**config.mk**
```make
export PLATFORM = ihp-sg13g2
export DESIGN_NAME = uart_rx_fifo_less
export DESIGN_NICKNAME = d
export VERILOG_FILES = /design/src/rtl/uart_rx_fifo_less.sv
export SDC_FILE = /design/constraint.sdc
export NUM_CORES = 1
export LEC_CHECK = 0
export ABC_AREA = 1
export BUFFER_PORTS_ARGS = -buffer_cell sg13g2_buf_4
export CORE_ASPECT_RATIO = 0.7
export CORE_UTILIZATION = 50
export DETAILED_ROUTE_END_ITERATION = 16
export GPL_ROUTABILITY_DRIVEN = 0
export PLACE_DENSITY = 0.7
export SYNTH_ARGS = -nofsm -noshare
export SYNTH_HDL_FRONTEND = slang
export SYNTH_SLANG_ARGS = --single-unit
```
**constraint.sdc**
```tcl
create_clock -name clk -period 2 [get_ports clk]
set_clock_uncertainty 0.15 [all_clocks]
set_input_delay 0 -clock clk [delete_from_list [all_inputs] [get_ports clk]]
set_output_delay 0 -clock clk [all_outputs]
set_load 0.1 [all_outputs]
```
**src/rtl/uart_rx_fifo_less.sv**
```systemverilog
// uart_rx_fifo_less: 8N1 serial receiver with 16x oversampling, 3-sample
// majority voting and a single-entry valid/ready holding register.
//
// state  | meaning
// -------+------------------------------------------------------------
// IDLE   | line idle, waiting for rxs to go low
// START  | validating the start bit at its mid-bit decision
// DATA   | shifting in 8 data bits, LSB first
// STOP   | checking the stop bit; good stop hands the byte to the holder
// BREAK  | stop bit was low; wait for the line to return high
module uart_rx_fifo_less #(
    parameter int sysclk_frequency = 1250,
    parameter int baud             = 115200
) (
    input  logic       clk,
    input  logic       reset_in,
    input  logic       rxd,
    output logic [7:0] rx_data,
    output logic       rx_valid,
    input  logic       rx_ready,
    output logic       framing_err,
    output logic       overrun,
    output logic       busy
);
    localparam int SAMPLE_DIV_RAW = (sysclk_frequency * 100000) / (baud * 16);
    localparam int SAMPLE_DIV     = (SAMPLE_DIV_RAW < 1) ? 1 : SAMPLE_DIV_RAW;
    localparam int PRESC_W        = (SAMPLE_DIV > 1) ? $clog2(SAMPLE_DIV) : 1;

    typedef enum logic [2:0] {
        ST_IDLE, ST_START, ST_DATA, ST_STOP, ST_BREAK
    } state_t;

    state_t state_q, state_d;

    logic               sync1_q, sync1_d;
    logic               sync2_q, sync2_d;
    logic [PRESC_W-1:0] presc_q, presc_d;
    logic [7:0]         tick_q, tick_d;
    logic [3:0]         bit_cnt_q, bit_cnt_d;
    logic               samp7_q, samp7_d;
    logic               samp8_q, samp8_d;
    logic [7:0]         shift_q, shift_d;
    logic               load_q, load_d;
    logic [7:0]         rx_data_q, rx_data_d;
    logic               rx_valid_q, rx_valid_d;
    logic               framing_q, framing_d;
    logic               overrun_q, overrun_d;
    logic               busy_q, busy_d;

    logic       rxs;
    logic       in_frame;
    logic       strobe;
    logic [7:0] tick_now;
    logic       decision;
    logic       maj;

    // Sampling strobes, mid-bit decision point and majority vote.
    always_comb begin
        rxs      = sync2_q;
        in_frame = (state_q == ST_START) || (state_q == ST_DATA) || (state_q == ST_STOP);
        strobe   = (presc_q == PRESC_W'(SAMPLE_DIV - 1));
        tick_now = tick_q + 8'd1;
        // Bit index in the upper nibble must agree with the decision count.
        decision = strobe && in_frame && (tick_now[3:0] == 4'd9) && (tick_now[7:4] == bit_cnt_q);
        maj      = (samp7_q & samp8_q) | (samp7_q & rxs) | (samp8_q & rxs);
    end

    // FSM state register.
    always_ff @(posedge clk or posedge reset_in) begin
        if (reset_in) state_q <= ST_IDLE;
        else          state_q <= state_d;
    end

    // FSM next-state logic.
    always_comb begin
        state_d = state_q;
        case (state_q)
            ST_IDLE:  if (!rxs) state_d = ST_START;
            ST_START: if (decision) state_d = maj ? ST_IDLE : ST_DATA;
            ST_DATA:  if (decision && (bit_cnt_q == 4'd8)) state_d = ST_STOP;
            ST_STOP:  if (decision) state_d = maj ? ST_IDLE : ST_BREAK;
            ST_BREAK: if (rxs) state_d = ST_IDLE;
            default:  state_d = ST_IDLE;
        endcase
    end

    // FSM outputs and datapath next values: timing, shifting, holding register.
    always_comb begin
        sync1_d   = rxd;
        sync2_d   = sync1_q;
        presc_d   = (!in_frame || strobe) ? '0 : presc_q + PRESC_W'(1);
        tick_d    = tick_q;
        bit_cnt_d = bit_cnt_q;
        samp7_d   = samp7_q;
        samp8_d   = samp8_q;
        shift_d   = shift_q;
        if (!in_frame) begin
            tick_d    = 8'd0;
            bit_cnt_d = 4'd0;
        end else if (strobe) begin
            tick_d = tick_now;
            if (tick_now[3:0] == 4'd7) samp7_d = rxs;
            if (tick_now[3:0] == 4'd8) samp8_d = rxs;
            if (decision) bit_cnt_d = bit_cnt_q + 4'd1;
        end
        if ((state_q == ST_DATA) && decision) shift_d = {maj, shift_q[7:1]};
        load_d    = (state_q == ST_STOP) && decision && maj;
        framing_d = (state_q == ST_STOP) && decision && !maj;
        busy_d    = (state_q != ST_IDLE);

        rx_data_d  = rx_data_q;
        rx_valid_d = rx_valid_q;
        overrun_d  = 1'b0;
        if (load_q) begin
            // A full holder only takes the new byte if it is drained this cycle.
            if (!rx_valid_q || rx_ready) begin
                rx_data_d  = shift_q;
                rx_valid_d = 1'b1;
            end else begin
                overrun_d = 1'b1;
            end
        end else if (rx_valid_q && rx_ready) begin
            rx_valid_d = 1'b0;
        end
    end

    // Datapath registers; reset abandons any frame in progress silently.
    always_ff @(posedge clk or posedge reset_in) begin
        if (reset_in) begin
            sync1_q    <= 1'b1;
            sync2_q    <= 1'b1;
            presc_q    <= '0;
            tick_q     <= 8'd0;
            bit_cnt_q  <= 4'd0;
            samp7_q    <= 1'b0;
            samp8_q    <= 1'b0;
            shift_q    <= 8'd0;
            load_q     <= 1'b0;
            rx_data_q  <= 8'd0;
            rx_valid_q <= 1'b0;
            framing_q  <= 1'b0;
            overrun_q  <= 1'b0;
            busy_q     <= 1'b0;
        end else begin
            sync1_q    <= sync1_d;
            sync2_q    <= sync2_d;
            presc_q    <= presc_d;
            tick_q     <= tick_d;
            bit_cnt_q  <= bit_cnt_d;
            samp7_q    <= samp7_d;
            samp8_q    <= samp8_d;
            shift_q    <= shift_d;
            load_q     <= load_d;
            rx_data_q  <= rx_data_d;
            rx_valid_q <= rx_valid_d;
            framing_q  <= framing_d;
            overrun_q  <= overrun_d;
            busy_q     <= busy_d;
        end
    end

    assign rx_data     = rx_data_q;
    assign rx_valid    = rx_valid_q;
    assign framing_err = framing_q;
    assign overrun     = overrun_q;
    assign busy        = busy_q;

endmodule
```
# Yosys cells after proc, flatten, opt, wreduce, memory -nomap -nowiden
# Cells that the tools add are included.
# W data, S select, Z words.
# totals
ff_bits	47
latchBits	0
ramBits	0
romBits	0
output_inout_bits	12
elab_cells	85
mem_count	0
# op_classes
add_sub_neg	3
multipliers	0
n_div	0
order_cmp	0
n_eq_ne	18
shift	0
muxes	19
bitwise_logic	5
reduce_logical	25
# ops
op	count
$mux W3	6
$mux W8	2
$pmux W3 S5	1
$eq A4 B4 Y1 const B	3
$mux W4	3
$logic_and A1 B1 Y1	9
$add A8 B1 Y8 const B	1
$ne A2 B1 Y1 const B	4
$ne A2 B2 Y1 const B	4
$add A7 B1 Y7 const B	1
$eq A7 B7 Y1 const B	1
$mux W7	1
$eq A3 B2 Y1 const B	2
$reduce_and A2 Y1	3
$reduce_and A3 Y1	2
$mux W1	5
$reduce_and A5 Y1	1
$add A4 B1 Y4 const B	1
$eq A4 B3 Y1 const B	1
$eq A4 B4 Y1	1
$logic_or A1 B1 Y1	4
$and A1 B1 Y1	3
$eq A3 B1 Y1 const B	1
$eq A3 B3 Y1 const B	1
other kinds (6)	9

# Longest topological paths before layout
# Gate-level depths: netlist of run 1.
# depth
word_depth	9
ltp_mapped	14

# Least setup slack after synthesis of run 1
# OpenSTA, ideal clock, no wires.
# synth_timing
kind	flip-flop to flip-flop
start	register tick_q[0]
end	register shift_q[7]
setup_time_ns	0.127
arrival_time_ns	1.195
required_time_ns	1.723
setup_slack_ns	0.527
stages_incl_launch_ff	12
path_buffers	2
path_cell_list	dfrbpq_1 -> nand2_2 -> nor2_2 -> nand3_1 -> nand2b_1 -> nand2_1 -> xnor2_1 -> nor2_2 -> nand3_1 -> buf_4 -> buf_8 -> o21ai_1
# synth_via
elab_chain_len	5
# synth_rtl
item	line_no	source
start: declaration	38	logic [7:0] tick_q, tick_d;
start signal: assignment	148	tick_q <= tick_d;
$add A8 B1 Y8 *	62	tick_now = tick_q + 8'd1;
$eq A4 B4 Y1	64	decision = strobe && in_frame && (tick_now[3:0] == 4'd9) && (tick_now[7:4] == bit_cnt_q);
$logic_and A1 B1 Y1	64	
$logic_and A1 B1 Y1 *	64	
$logic_and A1 B1 Y1 *	106	if ((state_q == ST_DATA) && decision) shift_d = {maj, shift_q[7:1]};
end signal: assignment	152	shift_q <= shift_d;
end: declaration	42	logic [7:0] shift_q, shift_d;
# Mark *: on every way between the ends. The rest lies on a longest branch, timed or not.
# A chain may end at the register's enable or synchronous reset.

# Worst setup path in the final report of run 1
# layout_timing
start	register tick_q[0]
end	register shift_q[6]
# The elaborated chain is that of the path after synthesis.

==> flow_summary.toml, run 1 <==
[status]
status = "complete, no violations"

[finish]
fill_cells = 412
instances_no_fill = 298
finalInstanceArea_um2 = 4480
area_growth_pct = 11.4
regArea_um2 = 2300
drive_above_1_share = 0.107
diodes = 0
multi_input_area_um2 = 1470
final_core_util = 0.586
nNetsFinal = 303

[routing]
remaining_drc_errors = 0
dr.pass1.iters = 4
wl_metal3_um = 3020
ant_nets = 0
first_iter_violations = 82
vias_per_cell = 5.75
wl_per_cell_um = 19.7
wirelength_metal2_um = 2810
drt-total-wl_um = 5860
vias = 1714
metal4WireLength_um = 33

[floorplan]
die_x_um = 142
placementRows = 19
die_h_um = 110
num_io_pins = 16
nWellTaps = 0
die_area_um2 = 15700
core_area_um2 = 7650
initial_core_util = 0.526

[yosys]
syn_avg_cell_area_um2 = 15.5
synth_area_leaders = "dfrbpq_1 (57%), nand2_1 (10%), o21ai_1 (5.4%)"
ys_ff_latch = 47
ys_seq_area_frac = 0.572
synth_top_area_cell = "dfrbpq_1"
synthesis.area_um2 = 4020
ys_warn_count = 1
synthCells = 259
ys_types = 22
netlist.area_leader.share = 0.572
mappedNetlistNets = 263

[timing]
finalHoldViolCount = 0
tns_ns = 0
fin_crit_sh = 0.863
timing.fmax_mhz = 579
rsz0062_at_grt = "no"
drv_fanout = 0
worst_slew_pin_slew_ns = 0.234
setup_slack_ns = 0.274
slew_viol_final = 0
setup_violations = 0
fin_crit_ns = 1.73
holdWs_ns = 0.0495
max-slew-margin-rel = 0.907

[clock_tree]
path_clk_slew_ns = 0.05
cts_made_buffers = 9
cts_setup_buffers = 0
cts_root_buffer = "buf_4"
insertion_delay_ns = 0.23
h-tree-depth = 3
cts_tree = "done"
numClockSinks = 47
clk_path_buf_depth = 2

[place]
portBuffers = 15
hpwl_um = 4540
dp.cells = 285
post_dp_cell_area_um2 = 4300
pre_cts_ws_ns = 0.321

[worst_setup_path]
cp-start-kind = "register"
endpoint_kind = "register"
cp_max_fo = 8
crit_type = "register to register"
cp.arrival_ns = 1.67
required_ns = 1.94

[global_routing]
grt_pass1_wl_um = 9940
grt_pass1_vias = 1773
antenna_found_initial = 0
grt-ovfl-total = 0
grt_util_all_layers = 0.0562
grt_max_degree = 9

[power_and_ir_drop]
p_leak_nw = 220
ir_worst_vdd_mv = 4.81
p_per_area_nw_per_um2 = 437
total_power_mw = 1.96

[flow_run]
drv_cap = 0

[hold_path]
hp-class = "register to register"
## logic make-up after synthesis
kind of cell,synth area share
buffers and inverters,0.0627
AOI/OAI and AO/OA,0.0744
DFF,0.572
and+or+nand+nor,0.268
xor gates and xnor gates,0.0180
muxes,0.00451
## critical path: stages, from the launching register on
cell,delay [ns]
dfrbpq_1,0.24
nand2_2,0.11
nor2_2,0.11
nand3_1,0.17
nand2b_1,0.08
nand2_1,0.11
xnor2_1,0.15
nor2_2,0.09
nand3_1,0.10
buf_1,0.17
o21ai_1,0.12
## routing by layer
metal   GRT usage  vias to the layer above  share of wire
Metal5          0                        -              0
Metal4          0                        0         0.0056
Metal3      0.111                       12           0.52
Metal2      0.114                      761           0.48
Metal1          -                      941              -
## power breakdown
group	switching (mW)	total, mW	internal, mW
Combinational	0.0992	0.173	0.0738
Clock	0.196	0.363	0.167
Sequential	0.0407	1.42	1.38
Total	0.336	1.96	1.62
## worst paths after layout
| kind | start | to | slack [ns] | cells after the start |
|---|---|---|---|---|
| setup / recovery | tick_q[0]$_DFFE_PP0P_ | shift_q[6]$_DFFE_PP0P_ | 0.27 | 10 |
| hold / removal | sync1_q$_DFF_PP1_ | rxs$_DFF_PP1_ | 0.05 | 0 |
| setup reg to reg | tick_q[0]$_DFFE_PP0P_ | shift_q[6]$_DFFE_PP0P_ | 0.27 | 10 |
| hold reg to reg | sync1_q$_DFF_PP1_ | rxs$_DFF_PP1_ | 0.05 | 0 |
| max in group asynchronous | reset_in | tick_q[7]$_DFFE_PP0P_ | 0.86 | 5 |
| min in group asynchronous | reset_in | shift_q[6]$_DFFE_PP0P_ | 0.31 | 3 |
## cell usage after synthesis (all sizes together)
cell type and count:
o21ai 24, buf 3, nand2 58, dfrbpq 47, nor2 31, nand3b 1
nand4 3, nand2b 6, mux2 1, nor3 11, nor4 1, and2 2
inv 38, nand3 15, a21oi 9, nor2b 3, and3 1, xnor2 5
## state kept, by name, summed over array words and instances, names as in the netlist
register     flops
framing_err      1
overrun          1
rx_valid         1
presc_q          7
shift_q          8
rxs              1
sync1_q          1
state_q          3
load_q           1
bit_cnt_q        4
rx_data          8
samp7_q          1
samp8_q          1
tick_q           8
busy             1
## area by class of cell
type | instances | area share
clock buffer | 9 | 0.0291
clock inverter | 1 | 0.00121
multi-input combinational | 171 | 0.328
timing repair buffer | 32 | 0.0822
inverter | 38 | 0.0461
sequential | 47 | 0.514
## cell usage in the layout, fill, tap and decap left out
cell,n
buf_4,24
nor4_1,1
nor2b_1,3
nand4_1,3
nor2_1,25
nand2b_1,6
and3_1,1
and2_1,2
xnor2_1,5
nand2_2,2
buf_1,14
mux2_1,1
nand2_1,56
nand3_1,15
dfrbpq_1,47
nor3_1,11
nor2_2,6
nand3b_1,1
o21ai_1,24
a21oi_1,9
dlygate4sd3_1,3
inv_1,39
## timing repair
| item | CTS | global route |
|---|---|---|
| gates resized for setup | 0 | 0 |
| endpoints found under the hold margin | 7 | 0 |
| hold buffers | 3 | 0 |
Power figures use the tool's default switching activity.
==> run 2: changes to the inputs <==
--- a/config.mk
+++ b/config.mk
@@ -8,10 +8,10 @@
 export ABC_AREA = 1
 export BUFFER_PORTS_ARGS = -buffer_cell sg13g2_buf_4
 export CORE_ASPECT_RATIO = 0.7
-export CORE_UTILIZATION = 50
+export CORE_UTILIZATION = 55
 export DETAILED_ROUTE_END_ITERATION = 16
 export GPL_ROUTABILITY_DRIVEN = 0
-export PLACE_DENSITY = 0.7
+export PLACE_DENSITY = 0.76
 export SYNTH_ARGS = -nofsm -noshare
 export SYNTH_HDL_FRONTEND = slang
 export SYNTH_SLANG_ARGS = --single-unit
==> run 2 against run 1 <==
Effect of this change:
- sequential share of layout area is 0.35 points lower
- final area grew 0.69%
- register-to-register slack got worse by 0.04 ns
- sequential power is essentially flat
- hold slack worse by 0.0016 ns
- first-iteration DRC count down 6.1%
- via count grew 0.76%
- final cell count rose by 0.67%
- die area shrank 6.6%
- routed wire length grew 0.77%
==> flow_summary.toml, run 2 (synthesized netlist as in run 1, its figures left out) <==
[place]
dp.cells = 284
hpwl_um = 4620
portBuffers = 15

[worst_setup_path]
endpoint_kind = "register"
rr_worst_depth = 8
cp.arrival_ns = 1.71
crit_type = "register to register"
reg2reg_to = "bit_cnt_q[1]$_DFFE_PP0P_"
required_ns = 1.95
cp_max_fo = 5
r2r_start = "tick_q[0]$_DFFE_PP0P_"
r2r_setup_slack_ns = 0.23
cp-start-kind = "register"

[floorplan]
placementRows = 18
die_x_um = 137
die_area_um2 = 14600
core_area_um2 = 6920
die_h_um = 107
initial_core_util = 0.581
num_io_pins = 16
nWellTaps = 0

[power_and_ir_drop]
power_switching_share = 0.171
cell_internal_pwr_mw = 1.62
p_comb_frac = 0.089
ir_worst_vdd_mv = 2.57
total_power_mw = 1.96
power.switching_mw = 0.335
pwr-share-seq = 0.727
clockPowerShare = 0.184
p_per_area_nw_per_um2 = 434
p_leak_nw = 177

[finish]
fill_cells = 331
instances_no_fill = 300
drive_above_1_share = 0.117
area_growth_pct = 12.2
final_common_cell = "nand2_1"
nNetsFinal = 305
layout_common_cells = "nand2_1 (56), dfrbpq_1 (47), inv_1 (39), buf_4 (26), nor2_1 (25)"
final_core_util = 0.652
diodes = 0

[timing]
fin_crit_ns = 1.77
max-slew-margin-rel = 0.905
timing.fmax_mhz = 566
worst_slew_pin_slew_ns = 0.238
tns_ns = 0
fin_crit_sh = 0.884
slew_viol_final = 0
setup_violations = 0
rsz0062_at_grt = "no"
finalHoldViolCount = 0
drv_fanout = 0

[global_routing]
grt-ovfl-total = 0
grt_util_all_layers = 0.0611
grt_max_degree = 9
grt_pass1_vias = 1772
antenna_found_initial = 0
grt_pass1_wl_um = 10100

[clock_tree]
cts_root_buffer = "buf_4"
cts_tree = "done"
numClockSinks = 47
path_clk_slew_ns = 0.05
cts_made_buffers = 9
clk_path_buf_depth = 2
h-tree-depth = 3
insertion_delay_ns = 0.23

[routing]
ant_nets = 0
vias = 1727
remaining_drc_errors = 0
drt-total-wl_um = 5910
vias_per_cell = 5.76
first_iter_violations = 77
dr.pass1.iters = 5
wl_per_cell_um = 19.7

[hold_path]
min_from = "sync1_q$_DFF_PP1_"
whs_path_depth = 0
hold_end = "rxs$_DFF_PP1_"
hp-class = "register to register"

[status]
status = "complete, no violations"

[flow_run]
drv_cap = 0
[run 2: cell types whose count changed in the layout (fill, tap and decap cells not counted), sizes merged]
cell / before / now
buf: 38 / 40
[run 2: layout make-up]
type                            instances  area, um2  share of cell area
Clock inverter                          1       5.44             0.00121
Clock buffer                            9        131              0.0289
Sequential cell                        47       2300               0.510
Timing Repair Buffer                   34        399              0.0884
Inverter                               38        207              0.0458
Multi-Input combinational cell        171       1470               0.326
[run 2: power by group through the flow]
stage	clock network [mW]	logic (mW)	registers (mW)
2_1_floorplan	0	0.128	1.44
3_3_place_gp	0	0.163	1.44
3_5_place_dp	0	0.170	1.44
4_1_cts	0.371	0.175	1.42
5_1_grt	0.402	0.199	1.43
6_report	0.361	0.175	1.42
[run 2: per-layer routing]
| layer | part of all wire | up-vias | wire [um] | global-route usage |
|---|---|---|---|---|
| Metal1 | - | 939 | - | - |
| Metal2 | 0.51 | 759 | 3010 | 0.153 |
| Metal3 | 0.48 | 26 | 2810 | 0.100 |
| Metal4 | 0.012 | 3 | 69 | 0 |
| Metal5 | 0.0032 | - | 19 | 0 |
[run 2: worst max-delay path by stage]
stage / from / endpoint / slack [ns]
floorplan: tick_q[0]$_DFFE_PP0P_ / shift_q[7]$_DFFE_PP0P_ / 0.53
global placement: tick_q[0]$_DFFE_PP0P_ / shift_q[0]$_DFFE_PP0P_ / 0.28
detailed placement: tick_q[0]$_DFFE_PP0P_ / shift_q[3]$_DFFE_PP0P_ / 0.09
CTS: tick_q[0]$_DFFE_PP0P_ / shift_q[2]$_DFFE_PP0P_ / 0.07
global route: tick_q[0]$_DFFE_PP0P_ / bit_cnt_q[2]$_DFFE_PP0P_ / 0.08
finish: tick_q[0]$_DFFE_PP0P_ / bit_cnt_q[1]$_DFFE_PP0P_ / 0.23
[run 2: critical path, cell delays in order, from the launching register on]
cell	delay (ns)
dfrbpq_1	0.23
nand2_2	0.10
nor2_2	0.12
nand4_1	0.16
xnor2_1	0.21
xnor2_1	0.22
nand3_1	0.24
and2_1	0.12
nor3_1	0.08
[run 2: what timing repair did]
item,in CTS,in global routing
endpoints found under the setup margin,0,8
endpoints found under the hold margin,7,0
hold buffers,3,0
setup buffers,0,3
gates resized for setup,0,0
[run 2: metrics by stage]
stage / hold WS [ns] / instance area (um2) / setup WS, ns
2_1_floorplan: -0.0992 / 4020 / 0.527
3_3_place_gp: -0.0245 / 4300 / 0.280
3_5_place_dp: -0.0207 / 4300 / 0.0934
4_1_cts: 0.0467 / 4490 / 0.0746
5_1_grt: 0.0589 / 4510 / 0.0780
6_report: 0.0479 / 4510 / 0.233
==> run 3: changes to the inputs <==
--- a/config.mk
+++ b/config.mk
@@ -5,13 +5,12 @@
 export SDC_FILE = /design/constraint.sdc
 export NUM_CORES = 1
 export LEC_CHECK = 0
-export ABC_AREA = 1
 export BUFFER_PORTS_ARGS = -buffer_cell sg13g2_buf_4
 export CORE_ASPECT_RATIO = 0.7
 export CORE_UTILIZATION = 55
 export DETAILED_ROUTE_END_ITERATION = 16
 export GPL_ROUTABILITY_DRIVEN = 0
-export PLACE_DENSITY = 0.76
+export PLACE_DENSITY = 0.77
 export SYNTH_ARGS = -nofsm -noshare
 export SYNTH_HDL_FRONTEND = slang
 export SYNTH_SLANG_ARGS = --single-unit
==> run 3 against run 2 <==
Effect of this change:
- total power down 3.3%
- synthesized area fell by 3.0%
- synthesized cell count decreased by 24%
- sequential share of layout area grew 2.0 points
- global-route usage fell by 0.37 points
- final cell count shrank 23%
- first-iteration DRC count grew 16%
- critical path depth down 1
- critical path type unchanged
- critical endpoint is now bit_cnt_q[2]$_DFFE_PP0P_
==> flow_summary.toml, run 3 <==
[floorplan]
core_area_um2 = 6830
die_x_um = 136
die_area_um2 = 14300
num_io_pins = 16
nWellTaps = 0
initial_core_util = 0.572
die_h_um = 105
placementRows = 18

[timing]
fin_crit_ns = 1.83
slew_viol_final = 0
rsz0062_at_grt = "no"
setup_slack_ns = 0.167
setup_violations = 0
drv_fanout = 0
timing.fmax_mhz = 546
finalHoldViolCount = 0
max-slew-margin-rel = 0.854
tns_ns = 0
worst_slew_pin_slew_ns = 0.367
fin_crit_sh = 0.917

[place]
dp.cells = 219
hpwl_um = 4030
portBuffers = 15
pre_cts_ws_ns = 0.184

[routing]
top_layer = "Metal4"
wl_per_cell_um = 22.5
wl_metal3_um = 2340
vias = 1441
vias_per_cell = 6.21
ant_nets = 0
wirelength_metal2_um = 2780
metal4WireLength_um = 103
first_iter_violations = 89
dr.pass1.iters = 4
drt-total-wl_um = 5230
remaining_drc_errors = 0

[finish]
area_growth_pct = 11.2
drive_above_1_share = 0.112
regArea_um2 = 2300
final_common_cell = "dfrbpq_1"
instances_no_fill = 232
final_core_util = 0.636
nNetsFinal = 237
layout_common_cells = "dfrbpq_1 (47), nor2_1 (32), buf_4 (24), mux2_1 (17), nand2_1 (12)"
multi_input_area_um2 = 1500
diodes = 0
fill_cells = 326

[worst_setup_path]
rr_worst_depth = 7
endpoint_kind = "register"
r2r_setup_slack_ns = 0.17
crit_type = "register to register"
cp-start-kind = "register"
reg2reg_to = "bit_cnt_q[2]$_DFFE_PP0P_"
cp_max_fo = 6
critPathTopFamily = "compound AO/OA/AOI/OAI gates"
cp_cell_sequence = "and4_2 -> nand3_1 -> a21o_1 -> a221oi_1 -> buf_1 -> nand3_1 -> a21oi_1"
critPathBufInv = 1
cp_slowest_cell = "a221oi_1"
cpPeakStageDelay_ns = 0.33
cp.arrival_ns = 1.78
r2r_start = "tick_q[3]$_DFFE_PP0P_"
required_ns = 1.94
crit_top_cell = "nand3_1"

[yosys]
ys_warn_count = 1
netlist.area_leader.share = 0.590
syn_avg_cell_area_um2 = 19.7
synthCells = 198
ys_seq_area_frac = 0.590
ys_types = 28
synthMostInstantiatedCell = "dfrbpq_1"
ys_ff_latch = 47
synth_ff_type = "dfrbpq_1"
synth_common_cells = "dfrbpq_1 (47), nor2_1 (32), mux2_1 (17), nand2_1 (12)"
synth_top_area_cell = "dfrbpq_1"
mappedNetlistNets = 202
synth_area_leaders = "dfrbpq_1 (59%), mux2_1 (7.9%), nor2_1 (5.9%)"
synthesis.area_um2 = 3900

[power_and_ir_drop]
clockPowerShare = 0.187
cell_internal_pwr_mw = 1.60
p_per_area_nw_per_um2 = 436
total_power_mw = 1.89
pwr-share-seq = 0.746
p_leak_nw = 181
ir_worst_vdd_mv = 4.99
p_comb_frac = 0.067
power.switching_mw = 0.294
power_switching_share = 0.155

[clock_tree]
cts_made_buffers = 9
h-tree-depth = 3
numClockSinks = 47
cts_setup_buffers = 0
insertion_delay_ns = 0.22
cts_tree = "done"
path_clk_slew_ns = 0.04
cts_root_buffer = "buf_4"
clk_path_buf_depth = 2
cts_resized = 0

[global_routing]
grt_pass1_wl_um = 9120
grt_pass1_vias = 1564
grt-ovfl-total = 0
grt_util_all_layers = 0.0574
antenna_found_initial = 0
grt_max_degree = 9

[hold_path]
hold_end = "rxs$_DFF_PP1_"
hp-class = "register to register"
whs_path_depth = 0
min_from = "sync1_q$_DFF_PP1_"

[flow_run]
drv_cap = 0

[status]
status = "complete, no violations"
run 3: changes by cell type after synthesis, sizes merged, moves of 3 or more:
cell   change
a21o       +7
a21oi      -3
inv       -28
mux2      +17
nand2     -46
nand3      -4
nor3       -9
o21ai     -21
xnor2      +6
xor2       +8
run 3: worst register-to-register path: stages, from the launching register on:
cell and delay, ns:
dfrbpq_1 0.23, and4_2 0.23, nand3_1 0.18, a21o_1 0.17
a221oi_1 0.33, buf_1 0.20, nand3_1 0.11, a21oi_1 0.10
run 3: routing by layer:
metal,GRT usage,vias up
Metal1,-,775
Metal3,0.0927,25
Metal5,0,-
Metal4,0.000662,0
Metal2,0.142,641
run 3: layout make-up:
cell class,count,area share
Sequential cell,47,0.530
Clock buffer,9,0.0301
Clock inverter,1,0.00125
Timing Repair Buffer,29,0.0798
Multi-Input combinational cell,136,0.346
Inverter,10,0.0125
run 3: what timing repair did:
item                                    CTS  global route
endpoints found under the setup margin    0             1
hold endpoints to repair                  6             0
hold buffers                              3             0
run 3: worst max-delay path by stage:
stage | endpoint | slack, ns | from | cells past startpoint
2_1_floorplan | bit_cnt_q[3]$_DFFE_PP0P_ | 0.40 | tick_q[2]$_DFFE_PP0P_ | 7
3_3_place_gp | bit_cnt_q[3]$_DFFE_PP0P_ | 0.28 | tick_q[2]$_DFFE_PP0P_ | 6
3_5_place_dp | bit_cnt_q[2]$_DFFE_PP0P_ | 0.18 | tick_q[2]$_DFFE_PP0P_ | 7
4_1_cts | bit_cnt_q[2]$_DFFE_PP0P_ | 0.18 | tick_q[3]$_DFFE_PP0P_ | 7
5_1_grt | bit_cnt_q[2]$_DFFE_PP0P_ | 0.01 | tick_q[2]$_DFFE_PP0P_ | 7
6_report | bit_cnt_q[2]$_DFFE_PP0P_ | 0.17 | tick_q[3]$_DFFE_PP0P_ | 7
run 3: power groups by stage:
stage	Sequential (mW)	Combinational, mW	Clock [mW]
finish	1.41	0.127	0.354
global route	1.42	0.146	0.406
CTS	1.41	0.128	0.369
detailed placement	1.43	0.124	0
global placement	1.42	0.116	0
floorplan	1.42	0.0993	0
run 3: per-stage QoR:
step,hold WS [ns],area (um2)
after floorplan,-0.0992,3900
after global placement,-0.0292,4160
after detailed placement,-0.0233,4160
after CTS,0.0537,4340
after global routing,0.0588,4340
final,0.0508,4340
run 3: cell families (layout without fill, tap and decap cells):
kind of cell,count (synthesis),in the layout,synth area share
and+or+nand+nor,81,81,0.179
DFF,47,47,0.590
xor gates and xnor gates,19,19,0.0706
AOI/OAI and AO/OA,18,18,0.0511
muxes,18,18,0.0841
buffers and inverters,15,49,0.0256
